===== src/rtl/conv_weight_load_ctrl.sv =====
// conv_weight_load_ctrl: streams 32-bit weight words from a source FIFO into a
// conv layer's weight port (kernel, then bias, then macc-coeff regions) and keeps
// the layer's activation path gated until the full load has been written.
// Optional build macro CONV_WEIGHT_LOAD_CHECKSUM_EN adds exp_sum/sum_err and
// withholds load_done when the wrapping sum of accepted words does not match.
module conv_weight_load_ctrl #(
  parameter logic [31:0] BASE_ADDR      = 32'd0,
  parameter int unsigned NUM_KERNEL     = 72,
  parameter int unsigned NUM_BIAS       = 4,
  parameter int unsigned NUM_MACC_COEFF = 1,
  parameter int unsigned CNT_W          = 16
) (
  input  logic        clk,
  input  logic        rst,
  input  logic        start,
  input  logic        abort,
  input  logic [31:0] s_data,
  input  logic        s_valid,
  output logic        s_ready,
  output logic [31:0] weight_wr_data,
  output logic [31:0] weight_wr_addr,
  output logic        weight_wr_en,
  input  logic        act_valid_in,
  output logic        act_valid_out,
  input  logic        act_rd_en_in,
  output logic        act_rd_en_out,
  output logic        busy,
  output logic        load_done,
`ifdef CONV_WEIGHT_LOAD_CHECKSUM_EN
  input  logic [31:0] exp_sum,
  output logic        sum_err,
`endif
  output logic [1:0]  region
);

  localparam int unsigned TOTAL = NUM_KERNEL + NUM_BIAS + NUM_MACC_COEFF;
  localparam logic [CNT_W-1:0] LastCnt   = CNT_W'(TOTAL - 1);
  localparam logic [CNT_W-1:0] KernelEnd = CNT_W'(NUM_KERNEL);
  localparam logic [CNT_W-1:0] BiasEnd   = CNT_W'(NUM_KERNEL + NUM_BIAS);

  typedef enum logic [1:0] {StIdle, StLoad, StDone} state_e;

  state_e           state_q, state_d;
  logic [CNT_W-1:0] cnt_q, cnt_d;
  logic             wr_en_q;
  logic [31:0]      wr_addr_q, wr_data_q;
  logic             load_done_q, load_done_d;
  logic             beat, start_ok, done_ok;

  // A beat colliding with abort is discarded: abort has priority.
  assign s_ready  = (state_q == StLoad);
  assign beat     = s_valid & s_ready & ~abort;
  assign start_ok = start & (state_q != StLoad);

`ifdef CONV_WEIGHT_LOAD_CHECKSUM_EN
  logic [31:0] sum_q, sum_d;
  logic        sum_err_q, sum_err_d;

  // Running checksum; the verdict is latched together with the last beat.
  always_comb begin
    sum_d     = sum_q;
    sum_err_d = sum_err_q;
    if (abort || start_ok) begin
      sum_d     = '0;
      sum_err_d = 1'b0;
    end else if (beat) begin
      sum_d = sum_q + s_data;
      if (cnt_q == LastCnt) sum_err_d = ((sum_q + s_data) != exp_sum);
    end
  end

  // Checksum registers
  always_ff @(posedge clk or posedge rst) begin
    if (rst) begin
      sum_q     <= '0;
      sum_err_q <= 1'b0;
    end else begin
      sum_q     <= sum_d;
      sum_err_q <= sum_err_d;
    end
  end

  assign sum_err = sum_err_q;
  assign done_ok = ~sum_err_q;
`else
  assign done_ok = 1'b1;
`endif

  // Next-state and word counter
  always_comb begin
    state_d = state_q;
    cnt_d   = cnt_q;
    if (abort) begin
      state_d = StIdle;
      cnt_d   = '0;
    end else begin
      unique case (state_q)
        StIdle, StDone: begin
          if (start) begin
            state_d = StLoad;
            cnt_d   = '0;
          end
        end
        StLoad: begin
          if (beat) begin
            cnt_d = cnt_q + CNT_W'(1);
            if (cnt_q == LastCnt) state_d = StDone;
          end
        end
        default: state_d = StIdle;
      endcase
    end
  end

  // load_done rises once the final write pulse (seen as wr_en in DONE) is out
  always_comb begin
    load_done_d = load_done_q;
    if (abort || start_ok) begin
      load_done_d = 1'b0;
    end else if ((state_q == StDone) && wr_en_q) begin
      load_done_d = done_ok;
    end
  end

  // State, counter and status registers
  always_ff @(posedge clk or posedge rst) begin
    if (rst) begin
      state_q     <= StIdle;
      cnt_q       <= '0;
      load_done_q <= 1'b0;
    end else begin
      state_q     <= state_d;
      cnt_q       <= cnt_d;
      load_done_q <= load_done_d;
    end
  end

  // Write port: one-cycle registered copy of each accepted beat
  always_ff @(posedge clk or posedge rst) begin
    if (rst) begin
      wr_en_q   <= 1'b0;
      wr_addr_q <= '0;
      wr_data_q <= '0;
    end else begin
      wr_en_q <= beat;
      if (beat) begin
        wr_addr_q <= BASE_ADDR + 32'(cnt_q);
        wr_data_q <= s_data;
      end
    end
  end

  // Region decode for debug visibility
  always_comb begin
    region = 2'd3;
    if (state_q == StLoad) begin
      if (cnt_q < KernelEnd)    region = 2'd0;
      else if (cnt_q < BiasEnd) region = 2'd1;
      else                      region = 2'd2;
    end
  end

  assign weight_wr_en   = wr_en_q;
  assign weight_wr_addr = wr_addr_q;
  assign weight_wr_data = wr_data_q;
  assign busy           = (state_q == StLoad);
  assign load_done      = load_done_q;
  assign act_valid_out  = act_valid_in & load_done_q;
  assign act_rd_en_out  = act_rd_en_in & load_done_q;

endmodule


===== config.mk =====
export PLATFORM = ihp-sg13g2
export DESIGN_NAME = conv_weight_load_ctrl
export DESIGN_NICKNAME = d
export VERILOG_FILES = /design/src/rtl/conv_weight_load_ctrl.sv
export SDC_FILE = /design/constraint.sdc
export NUM_CORES = 1
export LEC_CHECK = 0
export ABC_AREA = 1
export BUFFER_PORTS_ARGS = -buffer_cell sg13g2_buf_2
export CORE_ASPECT_RATIO = 1.75
export CORE_MARGIN = 35
export CORE_UTILIZATION = 46
export DETAILED_ROUTE_END_ITERATION = 8
export HOLD_SLACK_MARGIN = 0.03
export PLACE_DENSITY = 0.79
export SYNTH_ARGS = -nofsm -noshare
export SYNTH_HDL_FRONTEND = slang
export SYNTH_SLANG_ARGS = --single-unit
export TNS_END_PERCENT = 50

===== constraint.sdc =====
create_clock -name clk -period 1.6 [get_ports clk]
set_input_delay 0.32 -clock clk [delete_from_list [all_inputs] [get_ports clk]]
set_output_delay 0.32 -clock clk [all_outputs]
set_load 0.02 [all_outputs]

# After elaboration in Yosys (flattened, before gate mapping)

Index checks and enable logic that the tools add are counted.

Register bits: 68
Input bits: 39
Output and inout port bits: 72
Word-level logic and storage cells: 44

Add/sub/neg operators: 1
Magnitude comparators: 2
Equality and inequality tests: 7
Multiplexer cells: 14
Bitwise operators: 6
Reductions and logical operators: 8

Operators by type and width:

| cell                  | number |
|---|---|
| $mux 16               | 3 |
| $lt 16x7->1 const B   | 2 |
| $pmux 16 s2           | 1 |
| $add 16x1->16 const B | 1 |
| $eq 16x7->1 const B   | 1 |
| $mux 2                | 7 |
| $ne 3x2->1 const B    | 2 |
| $reduce_and 3->1      | 2 |
| $and 1x1->1           | 5 |
| $pmux 2 s2            | 1 |
| $ne 3x3->1 const B    | 1 |
| $reduce_bool 3->1     | 1 |
| $eq 2x1->1 const B    | 1 |
| $eq 2x2->1 const B    | 1 |
| $logic_not 2->1       | 1 |
| $mux 1                | 2 |
| $ne 2x1->1 const B    | 1 |
| $reduce_bool 2->1     | 1 |
| $reduce_or 2->1       | 1 |
| $logic_and 1x1->1     | 1 |
| $logic_or 1x1->1      | 1 |
| $not 1->1             | 1 |

# Logic depth before layout (Yosys ltp)

Gate-level depths: netlist (run 1).

Depth after elaboration: 6
Gate-level depth with buffers: 9
Mapped depth without buffers: 9

# Worst setup path before layout (run 1)

Ideal clock, no wire load.

Kind: input -> register
Start point: input abort
End point: register wr_addr_q[10] (netlist: weight_wr_addr[10])
Setup time: 0.122 ns
Arrival time: 0.968 ns
Data required time: 1.478 ns
Path slack: 0.510 ns
Stages: 6
Path buffers: 2
Cells stage by stage: nor3_2 inv_1 nor2_2 buf_8 buf_8 mux2_1

Cells in the longest elaborated chain, start to end: 2

Ends and longest elaborated chain:

| item                 | RTL line | RTL |
|---|---|---|
| start, declared      | 16       | `input logic abort,` |
| $not 1->1            | 52       | `assign beat = s_valid & s_ready & ~abort;` |
| $and 1x1->1          | 52       |  |
| end signal, assigned | 147      | `wr_addr_q <= BASE_ADDR + 32'(cnt_q);` |
| end, declared        | 46       | `logic [31:0] wr_addr_q, wr_data_q;` |

No other way between the ends.
A chain may end at the register's enable or synchronous reset.

# Worst setup path in the final report (run 1)

Start point: register cnt_q[5]
End point: output region[0]

Cells in the longest elaborated chain, start to end: 4
Elaborated cells on any way between the ends: 5
Classes of those cells: order compare: 2; mux: 3

Ends and longest elaborated chain:

| item                   | RTL line | RTL |
|---|---|---|
| start, declared        | 44       | `logic [CNT_W-1:0] cnt_q, cnt_d;` |
| start signal, assigned | 133      | `cnt_q <= cnt_d;` |
| $lt 16x7->1            | 158      | `else if (cnt_q < BiasEnd) region = 2'd1;` |
| $mux 2                 | 158      |  |
| $mux 2 (*)             | 157      | `if (cnt_q < KernelEnd) region = 2'd0;` |
| $mux 2 (*)             | 156      | `if (state_q == StLoad) begin` |
| end, declared          | 33       | `output logic [1:0] region` |

Mark *: on every way between the ends. The rest lies on a longest branch, timed or not.

==> summary.md, run 1 <==
| Metric | Value |
|---|---|
| Outcome | finished with violations |
| Violated checks | max-fanout violations |
| Count of pins on the block boundary | between 100 and 150 |
| Critical path cell sequence | inv_1 -> nand2_2 -> nor2_1 -> nand3_1 -> nor2_2 -> a21oi_1 -> nand3_1 -> o21ai_1 -> buf_2 |
| WL per Instance | roughly 32 um |
| Top library cells by usage in the layout, fill and taps aside | 98 x buf_2, 67 x dfrbpq_1, 39 x inv_1, 34 x mux2_1, 30 x nor2_1 |
| Setup Total Neg Slack | 0 ns |
| Leakage | approximately 330 nW |
| Data arrival at the endpoint of the critical path | approximately 1.2 ns |
| Worst reg2reg path startpoint | cnt_q[0] |
| Layout fillers | between 500 and 600 |
| Sequential share of the synthesized area | between 60 and 70% |
| Clk sink count | 68 |
| Setup slack at placement | 0.229 ns |
| Final Cell Area | between 7000 and 8000 sq um |
| Setup slack of the critical path after layout | just over 0.08 ns |
| Clock root buffer master | buf_8 |
| FF-to-FF End | cnt_q[14] |
| DRC | 0 |
| Max-Slew Margin vs Limit | about nine tenths |
| Count of buffers inserted at the top-level ports | 94 |
| Final critical-path required period | about 1.5 ns |
| End of the worst hold path | weight_wr_data[13] |
| Worst-margin pin slew | 0.261 ns |
| Via count of the first global-routing pass | 2406 |
| Horiz. Die Dim | around 150 um |
| Cell depth of the worst flop-to-flop path | 8 |
| Area used by sequential logic in the layout | 3330 sq um |
| H-tree level count | 4 |
| Critical path startpoint category | flop |
| DR pass1 iterations | 4 |
| Flip-flop and latch count after synthesis | 68 |
| Worst path max stage delay | about 0.18 ns |
| Type of the worst setup path | reg2out |
| Total clock buffers created by CTS | 17 |
| Beginning of the worst hold path | s_data[13] |
| Starting density of the core | between 40% and 50% |
| Wirelength, routed | between 10000 and 15000 um |
| Global-route wire length before repair | about 19000 um |
| Critical path fanouts, max | 3 |
| First DRT Iteration DRCs | a little over 90 |
| Net count, final | 447 |
| Number of cells produced by synthesis | 277 |
| Total congestion overflow after global routing | 0 |
| Metal4 wire length | 434 um |
| Req. time, crit path | approximately 1.3 ns |
| Initial antenna violation count | 0 |
| DR vias/cell | around 5.7 |
| Worst hold-check path type | in2reg |
| Share of final-layout standard cells stronger than drive strength 1 | between 30% and 40% |
| Total inserted antenna cells | 0 |
| Tap cell count | 0 |
| Die Footprint | roughly 33000 sq um |
| Post-synthesis to final-layout area growth | 32.3% |
| Pins over their fanout limit | 1 |
| Quantity of hold-fixing buffers added after cts | 0 |
| Global placer's final weighted congestion | between 0.5 and 0.6 |
| Crit-path leading delay family | simple AND/OR/NAND/NOR gates |
| Fin Hold WS | 0.211 ns |
| Placed Area | approximately 6400 sq um |
| Distinct cell type count of the synthesized netlist | 26 |
| Cell area after synthesis | around 5400 sq um |
| Worst-case clock buffer depth | 2 |
| VDD IR max | slightly below 6 mV |
| Main area contributors after synthesis | dfrbpq_1 61%, mux2_1 11%, nor2_1 4.1% |
| Post-synthesis cell type with the largest combined area | dfrbpq_1 |
| Crit path top cell by count | nand3_1 |
| Clock-pin slew on the worst setup and hold paths | ~0.030 ns |
| Syn_area_per_cell | approximately 20 sq um |
| Core region area | approximately 11000 sq um |
| Die Ht | 214 um |
| Row Count | 37 |
| Most common cell after layout, fill and taps aside | buf_2 |
| Setup skew after layout | roughly 0.0073 ns |
| Sum of buffers and inverters on the critical path | 2 |
| WL Metal2 | between 6000 and 7000 um |
| Post-route fraction of the period consumed by the critical path | a little over nine tenths |
| Worst Setup End Kind | output port |
| Final setup violation count | 0 |
| DPL Wire Length | approximately 11000 um |
| Overall via count from detail_route | between 2000 and 2500 |
| Combined global-route utilization of all metal layers | approximately 5.5% |
| Metal3 wire length | roughly 6100 um |
| Largest net degree at the start of global routing | 17 |
| Worst R2R Setup Slack | between 0.3 and 0.4 ns |
| Overall Power | approximately 0.007 W |
| Final slew viol count | 0 |
| MaxCap Viol Count | 0 |
| Number of antenna-violating nets in the routed design | 0 |
| Cell with the largest stage delay on the worst path | dfrbpq_1 |
| Final hold vios | 0 |
| Number of warnings reported in the yosys synthesis log | 1 |
| Highest attainable clock frequency | ~660 MHz |
| Area share of the leading cell type in the synthesized netlist | about 61% |
| Clock latency on the worst-skew pair | approximately 0.3 ns |
| PwrDens | 967 nW/um^2 |
| Area of the multi-input gates | around 1700 sq um |
| TritonCTS clock tree | built |
| WHS Path Cells | 2 |
per-layer routing:
layer   share of wire, %  global-route usage, %
Metal5                 0                      0
Metal4               3.3                      0
Metal3                46                   8.90
Metal2                51                   13.8
worst max-delay path by stage:
| stage | start | to | slack, ns | depth (start not counted) |
|---|---|---|---|---|
| floorplan | rst | cnt_q[0] | 0.48 | 1 |
| global placement | abort | weight_wr_data[25] | 0.30 | 7 |
| detailed placement | abort | weight_wr_data[25] | 0.23 | 7 |
| CTS | cnt_q[4] | region[0] | 0.05 | 9 |
| global route | cnt_q[5] | region[0] | -0.04 | 9 |
| finish | cnt_q[5] | region[0] | 0.08 | 9 |
synth_stat cells (all sizes together):
master	n
inv	30
mux2	34
nand2b	4
nor3	11
buf	25
dfrbpq	68
and2	1
a22oi	2
nor2b	2
a21oi	23
nor4	3
and3	1
nand3	12
nand4	1
nor2	33
a21o	1
nand2	17
tielo	1
o21ai	8
state kept, by name, indices dropped and copies added, names as in the netlist:
| register | count |
|---|---|
| cnt_q | 16 |
| load_done | 1 |
| weight_wr_data | 32 |
| weight_wr_en | 1 |
| state_q | 2 |
| weight_wr_addr | 16 |
repair_timing:
action,in CTS,in global routing
gates resized for setup,0,4
endpoints found under the setup margin,0,2
setup buffers,0,2
area by class of cell:
type                            instances  share of cell area (%)
Clock inverter                         12                   0.907
Multi-Input combinational cell        153                    23.2
Clock buffer                           17                    10.4
Tie cell                               16                    1.61
Sequential cell                        68                    46.3
Timing Repair Buffer                  122                    15.2
Inverter                               30                    2.34
cells by family after synthesis:
group,share of synthesized area [%]
flip-flops,61.2
AO/OA/AOI/OAI,5.80
buffers and inverters,8.27
other,0.133
multiplexers,11.3
AND/OR/NAND/NOR,13.3
where the power goes:
| group | switching (W) | total (W) | internal [W] |
|---|---|---|---|
| combinational | 0.000874 | 0.00152 | 0.000649 |
| clock | 0.000601 | 0.00212 | 0.00152 |
| sequential | 0.000203 | 0.00332 | 0.00312 |
| total | 0.00168 | 0.00696 | 0.00529 |
stage by stage:
stage	util (%)	std cells
6_report	62.7	418
5_1_grt	62.7	418
4_1_cts	62.4	416
3_5_place_dp	55.3	387
3_3_place_gp	55.3	387
2_1_floorplan	-	292
Note: power is estimated with default switching activity, not from simulation.
==> run 2: changes to the inputs <==
Settings changed: CORE_UTILIZATION 46 to 55, GPL_TIMING_DRIVEN from default to 0, PLACE_DENSITY 0.79 to 0.88.
Clock period 1.6 ns to 1.8 ns, I/O delays scaled along.
==> run 2 against run 1 <==
  * The flow still finishes with violations (max-fanout violations)
  * Global-route usage grew 1.3 points
  * Cell area shrank 2.6%
  * Routed wire length grew 11%
  * Cell count grew 3.8%
  * Combinational power shrank 5%
  * Sequential cell count is the same
  * Die area shrank 10%
  * Critical endpoint is now weight_wr_data[21]
==> summary.md, run 2 (same netlist as run 1, synthesis figures left out) <==
| Metric | Value |
|---|---|
| Outcome | finished with violations |
| Violated checks | max-fanout violations |
| Share of final-layout standard cells stronger than drive strength 1 | 29.7% (-1.4 points) |
| Global-route wire length before repair | 21400 um (+12%) |
| Clock latency on the worst-skew pair | 0.34 ns (+0.04 ns) |
| Clk sink count | 68 (unchanged) |
| Fin Hold WS | 0.216 ns (+0.00481 ns) |
| Global placer's final weighted congestion | 0.578 (about the same) |
| Setup skew after layout | 0.00957 ns (+0.00228 ns) |
| Setup slack of the critical path after layout | 0.144 ns (+0.0619 ns) |
| Number of antenna-violating nets in the routed design | 0 (unchanged) |
| Quantity of hold-fixing buffers added after cts | 0 (unchanged) |
| Total congestion overflow after global routing | 0 (unchanged) |
| Req. time, crit path | 2.01 ns (+0.73 ns) |
| Pins over their fanout limit | 1 (unchanged) |
| Overall via count from detail_route | 2549 (+6.8%) |
| MaxCap Viol Count | 0 (unchanged) |
| Initial antenna violation count | 0 (unchanged) |
| FF-to-FF End | weight_wr_data[21] |
| Combined global-route utilization of all metal layers | 6.86% (+1.3 points) |
| WL per Instance | 33.9 um (+6.8%) |
| Leakage | 226 nW (-31%) |
| DR pass1 iterations | 4 (unchanged) |
| DPL Wire Length | 11000 um (+3.1%) |
| Clock root buffer master | buf_4 |
| Data arrival at the endpoint of the critical path | 1.87 ns (+0.67 ns) |
| Largest net degree at the start of global routing | 17 (unchanged) |
| Max-Slew Margin vs Limit | 88.9% (-0.66 points) |
| Die Ht | 202 um (-5.8%) |
| Cell depth of the worst flop-to-flop path | 9 (+1) |
| Count of pins on the block boundary | 111 (unchanged) |
| Row Count | 34 (-8.1%) |
| Worst hold-check path type | in2reg |
| Post-route fraction of the period consumed by the critical path | roughly 90% |
| Endpoint of the most critical setup path | weight_wr_data[21] |
| PwrDens | 788 nW/um^2 (-19%) |
| Top library cells by usage in the layout, fill and taps aside | 97 x buf_2, 68 x dfrbpq_1, 40 x inv_1, 35 x buf_1, 34 x mux2_1 |
| Flip-flop count of the largest register, all copies and words added | 32 (unchanged) |
| Worst reg2reg path startpoint | state_q[0] |
| VDD IR max | 6.92 mV (+17%) |
| Via count of the first global-routing pass | 2664 (+11%) |
| Critical path fanouts, max | 8 (+5) |
| Setup slack at placement | -0.112 ns (-0.341 ns) |
| Post-synthesis to final-layout area growth | 28.8% |
| Worst Setup End Kind | flop |
| Beginning of the worst hold path | s_data[11] |
| First DRT Iteration DRCs | 220 (+140%) |
| Buffer count from post-CTS setup fixing | 0 (unchanged) |
| Total inserted antenna cells | 0 (unchanged) |
| Area used by sequential logic in the layout | 3330 sq um (about the same) |
| Tap cell count | 0 (unchanged) |
| DR vias/cell | 5.87 (+2.8%) |
| Die Footprint | 29300 sq um (-10%) |
| WHS Path Cells | 2 (unchanged) |
| Area of the multi-input gates | 1670 sq um (-0.43%) |
| Worst-case clock buffer depth | 2 (unchanged) |
| Final setup violation count | 0 (unchanged) |
| Start point of the critical path | state_q[0] |
| Total clock buffers created by CTS | 17 (unchanged) |
| Core region area | 9620 sq um (-16%) |
| Count of buffers inserted at the top-level ports | 94 (unchanged) |
| Highest attainable clock frequency | ~600 MHz |
| Net count, final | 463 (+3.6%) |
| Starting density of the core | 56.6% (+9.1 points) |
| DRC | 0 (unchanged) |
| Layout fillers | 365 (-34%) |
| Final critical-path required period | between 1.5 and 2 ns |
| Final slew viol count | 0 (unchanged) |
| Type of the worst setup path | reg2reg |
| Setup repair after global routing missed its margin | no |
| Horiz. Die Dim | 145 um (-4.6%) |
| Critical path startpoint category | flop |
| H-tree level count | 4 (unchanged) |
| Final hold vios | 0 (unchanged) |
| TritonCTS clock tree | built |
| Worst-margin pin slew | 0.277 ns (+0.0165 ns) |
| Clock-pin slew on the worst setup and hold paths | 0.03 ns (about the same) |
| Wirelength, routed | 14700 um (+11%) |
| Worst R2R Setup Slack | 0.14 ns (-0.20 ns) |
| Most common cell after layout, fill and taps aside | buf_2 |
[run 2: cell count changes in the layout (fill, tap and decap cells not counted), sizes merged]
cell,before,now
buf,139,155
[run 2: per-layer routing]
layer	part of all wire, %	routed length (um)	global-route usage [%]	vias to the layer above
Metal1	-	-	-	1255
Metal2	53	7840	17.7	1222
Metal3	43	6320	10.4	72
Metal4	3.8	553	0.0746	0
Metal5	0	0	0	-
[run 2: power breakdown]
group	total, W	switching (W)	internal (W)
registers	0.00296	0.000186	0.00277
logic	0.00144	0.000832	0.000607
clock network	0.00113	0.000439	0.000689
total	0.00552	0.00146	0.00407
[run 2: worst max-delay path, cell delays in order, from the launching register on]
cell and delay, ns:
dfrbpq_1 0.19, inv_1 0.08, nor3_2 0.19, inv_1 0.15, nor2_2 0.10, buf_8 0.10
buf_2 0.16, buf_8 0.11, buf_1 0.22, mux2_1 0.23
[run 2: metrics by stage]
step                      cells  setup TNS [ns]  instance area, sq um  power, W  util [%]
final                       434               0                  7010   0.00552      72.9
after detailed placement    405           -1.91                  6540   0.00438      68.0
after global routing        434               0                  7010   0.00575      72.9
after CTS                   434               0                  7000   0.00556      72.7
after global placement      386          -24.23                  6400   0.00433      66.6
after floorplan             292               0                  5550   0.00371         -
[run 2: how the worst min path moves through the flow]
stage,endpoint,slack (ns)
2_1_floorplan,cnt_q[2],0.27
3_3_place_gp,weight_wr_addr[0],0.28
3_5_place_dp,weight_wr_addr[2],0.30
4_1_cts,weight_wr_data[26],0.20
5_1_grt,weight_wr_data[11],0.19
6_report,weight_wr_data[11],0.22
[run 2: repair_timing]
item / 4_1_cts / 5_1_grt
setup endpoints to repair: 0 / 30
gates resized for setup: 0 / 2
endpoints found under the hold margin: 0 / 0
[run 2: layout make-up]
cell class                      count  share of cell area, %
Buffer                             25                   4.04
Clock buffer                       17                   5.59
Clock inverter                     12                  0.931
Inverter                           30                   2.38
Multi-Input combinational cell    153                   23.8
Sequential cell                    68                   47.5
Tie cell                           16                   1.66
Timing Repair Buffer              113                   14.2
==> run 3: changes to the inputs <==
Settings changed: RECOVER_POWER from default to 100.
==> run 3 against run 2 <==
  * The run still ends with max-fanout violations unresolved
  * Via count rose by 1.6%
  * Utilization fell by 1.5 points
  * Critical path depth did not move
  * Largest power group unchanged
  * Fmax rose by 0.65%
  * Power fell by 2.3%
  * Routed wire length fell by 0.19%
  * Sequential share of layout area rose by 0.97 points
  * Combinational power fell by 8%
  * Clock skew fell by 0.0022 ns
  * Critical endpoint unchanged
  * Cell count did not move
  * Die area did not move
==> summary.md, run 3 (same netlist as run 1, synthesis figures left out) <==
| Metric | Value |
|---|---|
| Most common cell after layout, fill and taps aside | buf_1 |
| First DRT Iteration DRCs | 219 (-0.45%) |
| Critical path cell sequence | inv_1 -> nor3_2 -> inv_1 -> nor2_2 -> buf_8 -> buf_2 -> buf_8 -> buf_1 -> mux2_1 |
| Clk network pwr share | 20.9% (+0.5 points) |
| Overall via count from detail_route | 2589 (+1.6%) |
| Pins over their fanout limit | 1 (unchanged) |
| PwrDens | 785 nW/um^2 (-0.35%) |
| Proportion of total power due to net switching | 26.9% (+0.48 points) |
| Placed Area | 6540 sq um (unchanged) |
| Worst Setup End Kind | flop |
| Leakage | 223 nW (-1.1%) |
| Setup skew after layout | 0.00733 ns (-0.00224 ns) |
| Worst hold-check path type | in2reg |
| Worst-case clock buffer depth | 2 (unchanged) |
| H-tree level count | 4 (unchanged) |
| Clock root buffer master | buf_4 |
| Outcome | finished with violations |
| Req. time, crit path | 2.01 ns (about the same) |
| Critical path fanouts, max | 8 (unchanged) |
| Setup slack at placement | -0.112 ns (unchanged) |
| Count of buffers inserted at the top-level ports | 94 (unchanged) |
| WL per Instance | 33.8 um (-0.19%) |
| Setup slack of the critical path after layout | 0.154 ns (+0.0107 ns) |
| VDD IR max | 6.57 mV (-5.0%) |
| Cell-internal power | 0.00395 W (-3.0%) |
| Total clock buffers created by CTS | 17 (unchanged) |
| Final setup violation count | 0 (unchanged) |
| Net count, final | 463 (unchanged) |
| Fraction of power consumed by sequential logic | 54.7% (+1.2 points) |
| Area of the multi-input gates | 1670 sq um (unchanged) |
| Total inserted antenna cells | 0 (unchanged) |
| Top library cells by usage in the layout, fill and taps aside | 94 x buf_1, 68 x dfrbpq_1, 42 x inv_1, 40 x buf_2, 34 x mux2_1 |
| Combined global-route utilization of all metal layers | 6.86% (unchanged) |
| Die Footprint | 29300 sq um (unchanged) |
| Worst path max stage delay | 0.23 ns (about the same) |
| Number of antenna-violating nets in the routed design | 0 (unchanged) |
| Post-synthesis to final-layout area growth | 26.3% |
| Data arrival at the endpoint of the critical path | 1.86 ns (about the same) |
| Die Ht | 202 um (unchanged) |
| Post-route fraction of the period consumed by the critical path | 91.4% (-0.59 points) |
| Fin Hold WS | 0.218 ns (+0.00205 ns) |
| Tap cell count | 0 (unchanged) |
| Wirelength, routed | 14700 um (-0.19%) |
| DPL Wire Length | 11000 um (unchanged) |
| Flip-flop count of the largest register, all copies and words added | 32 (unchanged) |
| Final critical-path required period | 1.65 ns (-0.0107 ns) |
| Row Count | 34 (unchanged) |
| Critical path startpoint category | flop |
| Clk sink count | 68 (unchanged) |
| Number of non-filler instances in the completed layout | 434 (unchanged) |
| Global placer's final weighted congestion | 0.578 (unchanged) |
| Global-route wire length before repair | 21400 um (unchanged) |
| Final hold vios | 0 (unchanged) |
| Largest net degree at the start of global routing | 17 (unchanged) |
| Core region area | 9620 sq um (unchanged) |
| Sum of buffers and inverters on the critical path | 6 (unchanged) |
| DR vias/cell | 5.97 (+1.6%) |
| Instance count after placement with tap cells included | 405 (unchanged) |
| Count of pins on the block boundary | 111 (unchanged) |
| Area used by sequential logic in the layout | 3330 sq um (unchanged) |
| Max-Slew Margin vs Limit | 88.5% (-0.42 points) |
| Layout fillers | 414 (+13%) |
| Horiz. Die Dim | 145 um (unchanged) |
| Cell with the largest stage delay on the worst path | mux2_1 |
| Worst-margin pin slew | 0.288 ns (+0.0105 ns) |
| Setup repair after global routing missed its margin | no |
| Clock latency on the worst-skew pair | 0.33 ns (about the same) |
| Highest attainable clock frequency | 608 MHz (+0.65%) |
| DR pass1 iterations | 4 (unchanged) |
| Total congestion overflow after global routing | 0 (unchanged) |
| Crit-path leading delay family | buffers and inverters |
| Share of final-layout standard cells stronger than drive strength 1 | 15.7% (-14 points) |
| Via count of the first global-routing pass | 2664 (unchanged) |
| MaxCap Viol Count | 0 (unchanged) |
| Initial antenna violation count | 0 (unchanged) |
| Final design utilization | 71.4% (-1.5 points) |
| Clock-pin slew on the worst setup and hold paths | 0.03 ns (about the same) |
| Final slew viol count | 0 (unchanged) |
| Starting density of the core | 56.6% (unchanged) |
| Violated checks | max-fanout violations |
| TritonCTS clock tree | built |
| Final Cell Area | 6870 sq um (-2.0%) |
| Combinational power share | 24.5% (-1.6 points) |
| Type of the worst setup path | reg2reg |
| DRC | 0 (unchanged) |
| Power dissipated by switching net loads | 0.00145 W (-0.57%) |
run 3: path summary, 6_finish.rpt:
check,from,slack [ns],cells past startpoint,end
worst min register to register,cnt_q[2],0.30,2,cnt_q[2]
worst min-delay path,s_data[11],0.22,2,weight_wr_data[11]
worst max-delay path,state_q[0],0.15,9,weight_wr_data[21]
min in group asynchronous,rst,0.42,3,weight_wr_data[7]
max in group asynchronous,rst,0.55,6,weight_wr_data[29]
worst max register to register,state_q[0],0.15,9,weight_wr_data[21]
run 3: per-stage QoR:
stage,total power (W),TNS [ns]
finish,0.00539,0
global route,0.00562,0
CTS,0.00556,0
detailed placement,0.00438,-1.91
global placement,0.00433,-24.23
floorplan,0.00371,0
run 3: repair_timing:
| action | CTS | global route |
|---|---|---|
| setup endpoints to repair | 0 | 30 |
| resized for setup | 0 | 2 |
| setup buffers | 0 | 0 |
| hold buffers | 0 | 0 |
run 3: per-layer routing:
metal	GRT usage [%]	vias up	routed length [um]
Metal1	-	1254	-
Metal5	0	-	0
Metal2	17.7	1243	7770
Metal4	0.0746	0	567
Metal3	10.4	92	6340
run 3: worst register-to-register path, stage delays in order, from the launching register on:
cell and delay (ns):
dfrbpq_1 0.19, inv_1 0.08, nor3_2 0.19, inv_1 0.15, nor2_2 0.10, buf_8 0.09
buf_2 0.16, buf_8 0.11, buf_1 0.22, mux2_1 0.23
run 3: area by class of cell:
| type | count | area share (%) |
|---|---|---|
| clock inverter | 12 | 0.950 |
| tie | 16 | 1.69 |
| timing repair buffer | 113 | 13.0 |
| sequential | 68 | 48.5 |
| multi-input combinational | 153 | 24.2 |
| clock buffer | 17 | 5.70 |
| inverter | 30 | 2.38 |
| buffer | 25 | 3.59 |
run 3: power groups by stage:
stage               clock, W  sequential [W]  combinational, W
detailed placement         0         0.00295           0.00143
floorplan                  0         0.00323          0.000480
CTS                  0.00113         0.00296           0.00147
global route         0.00120         0.00299           0.00143
global placement           0         0.00294           0.00139
finish               0.00113         0.00295           0.00132
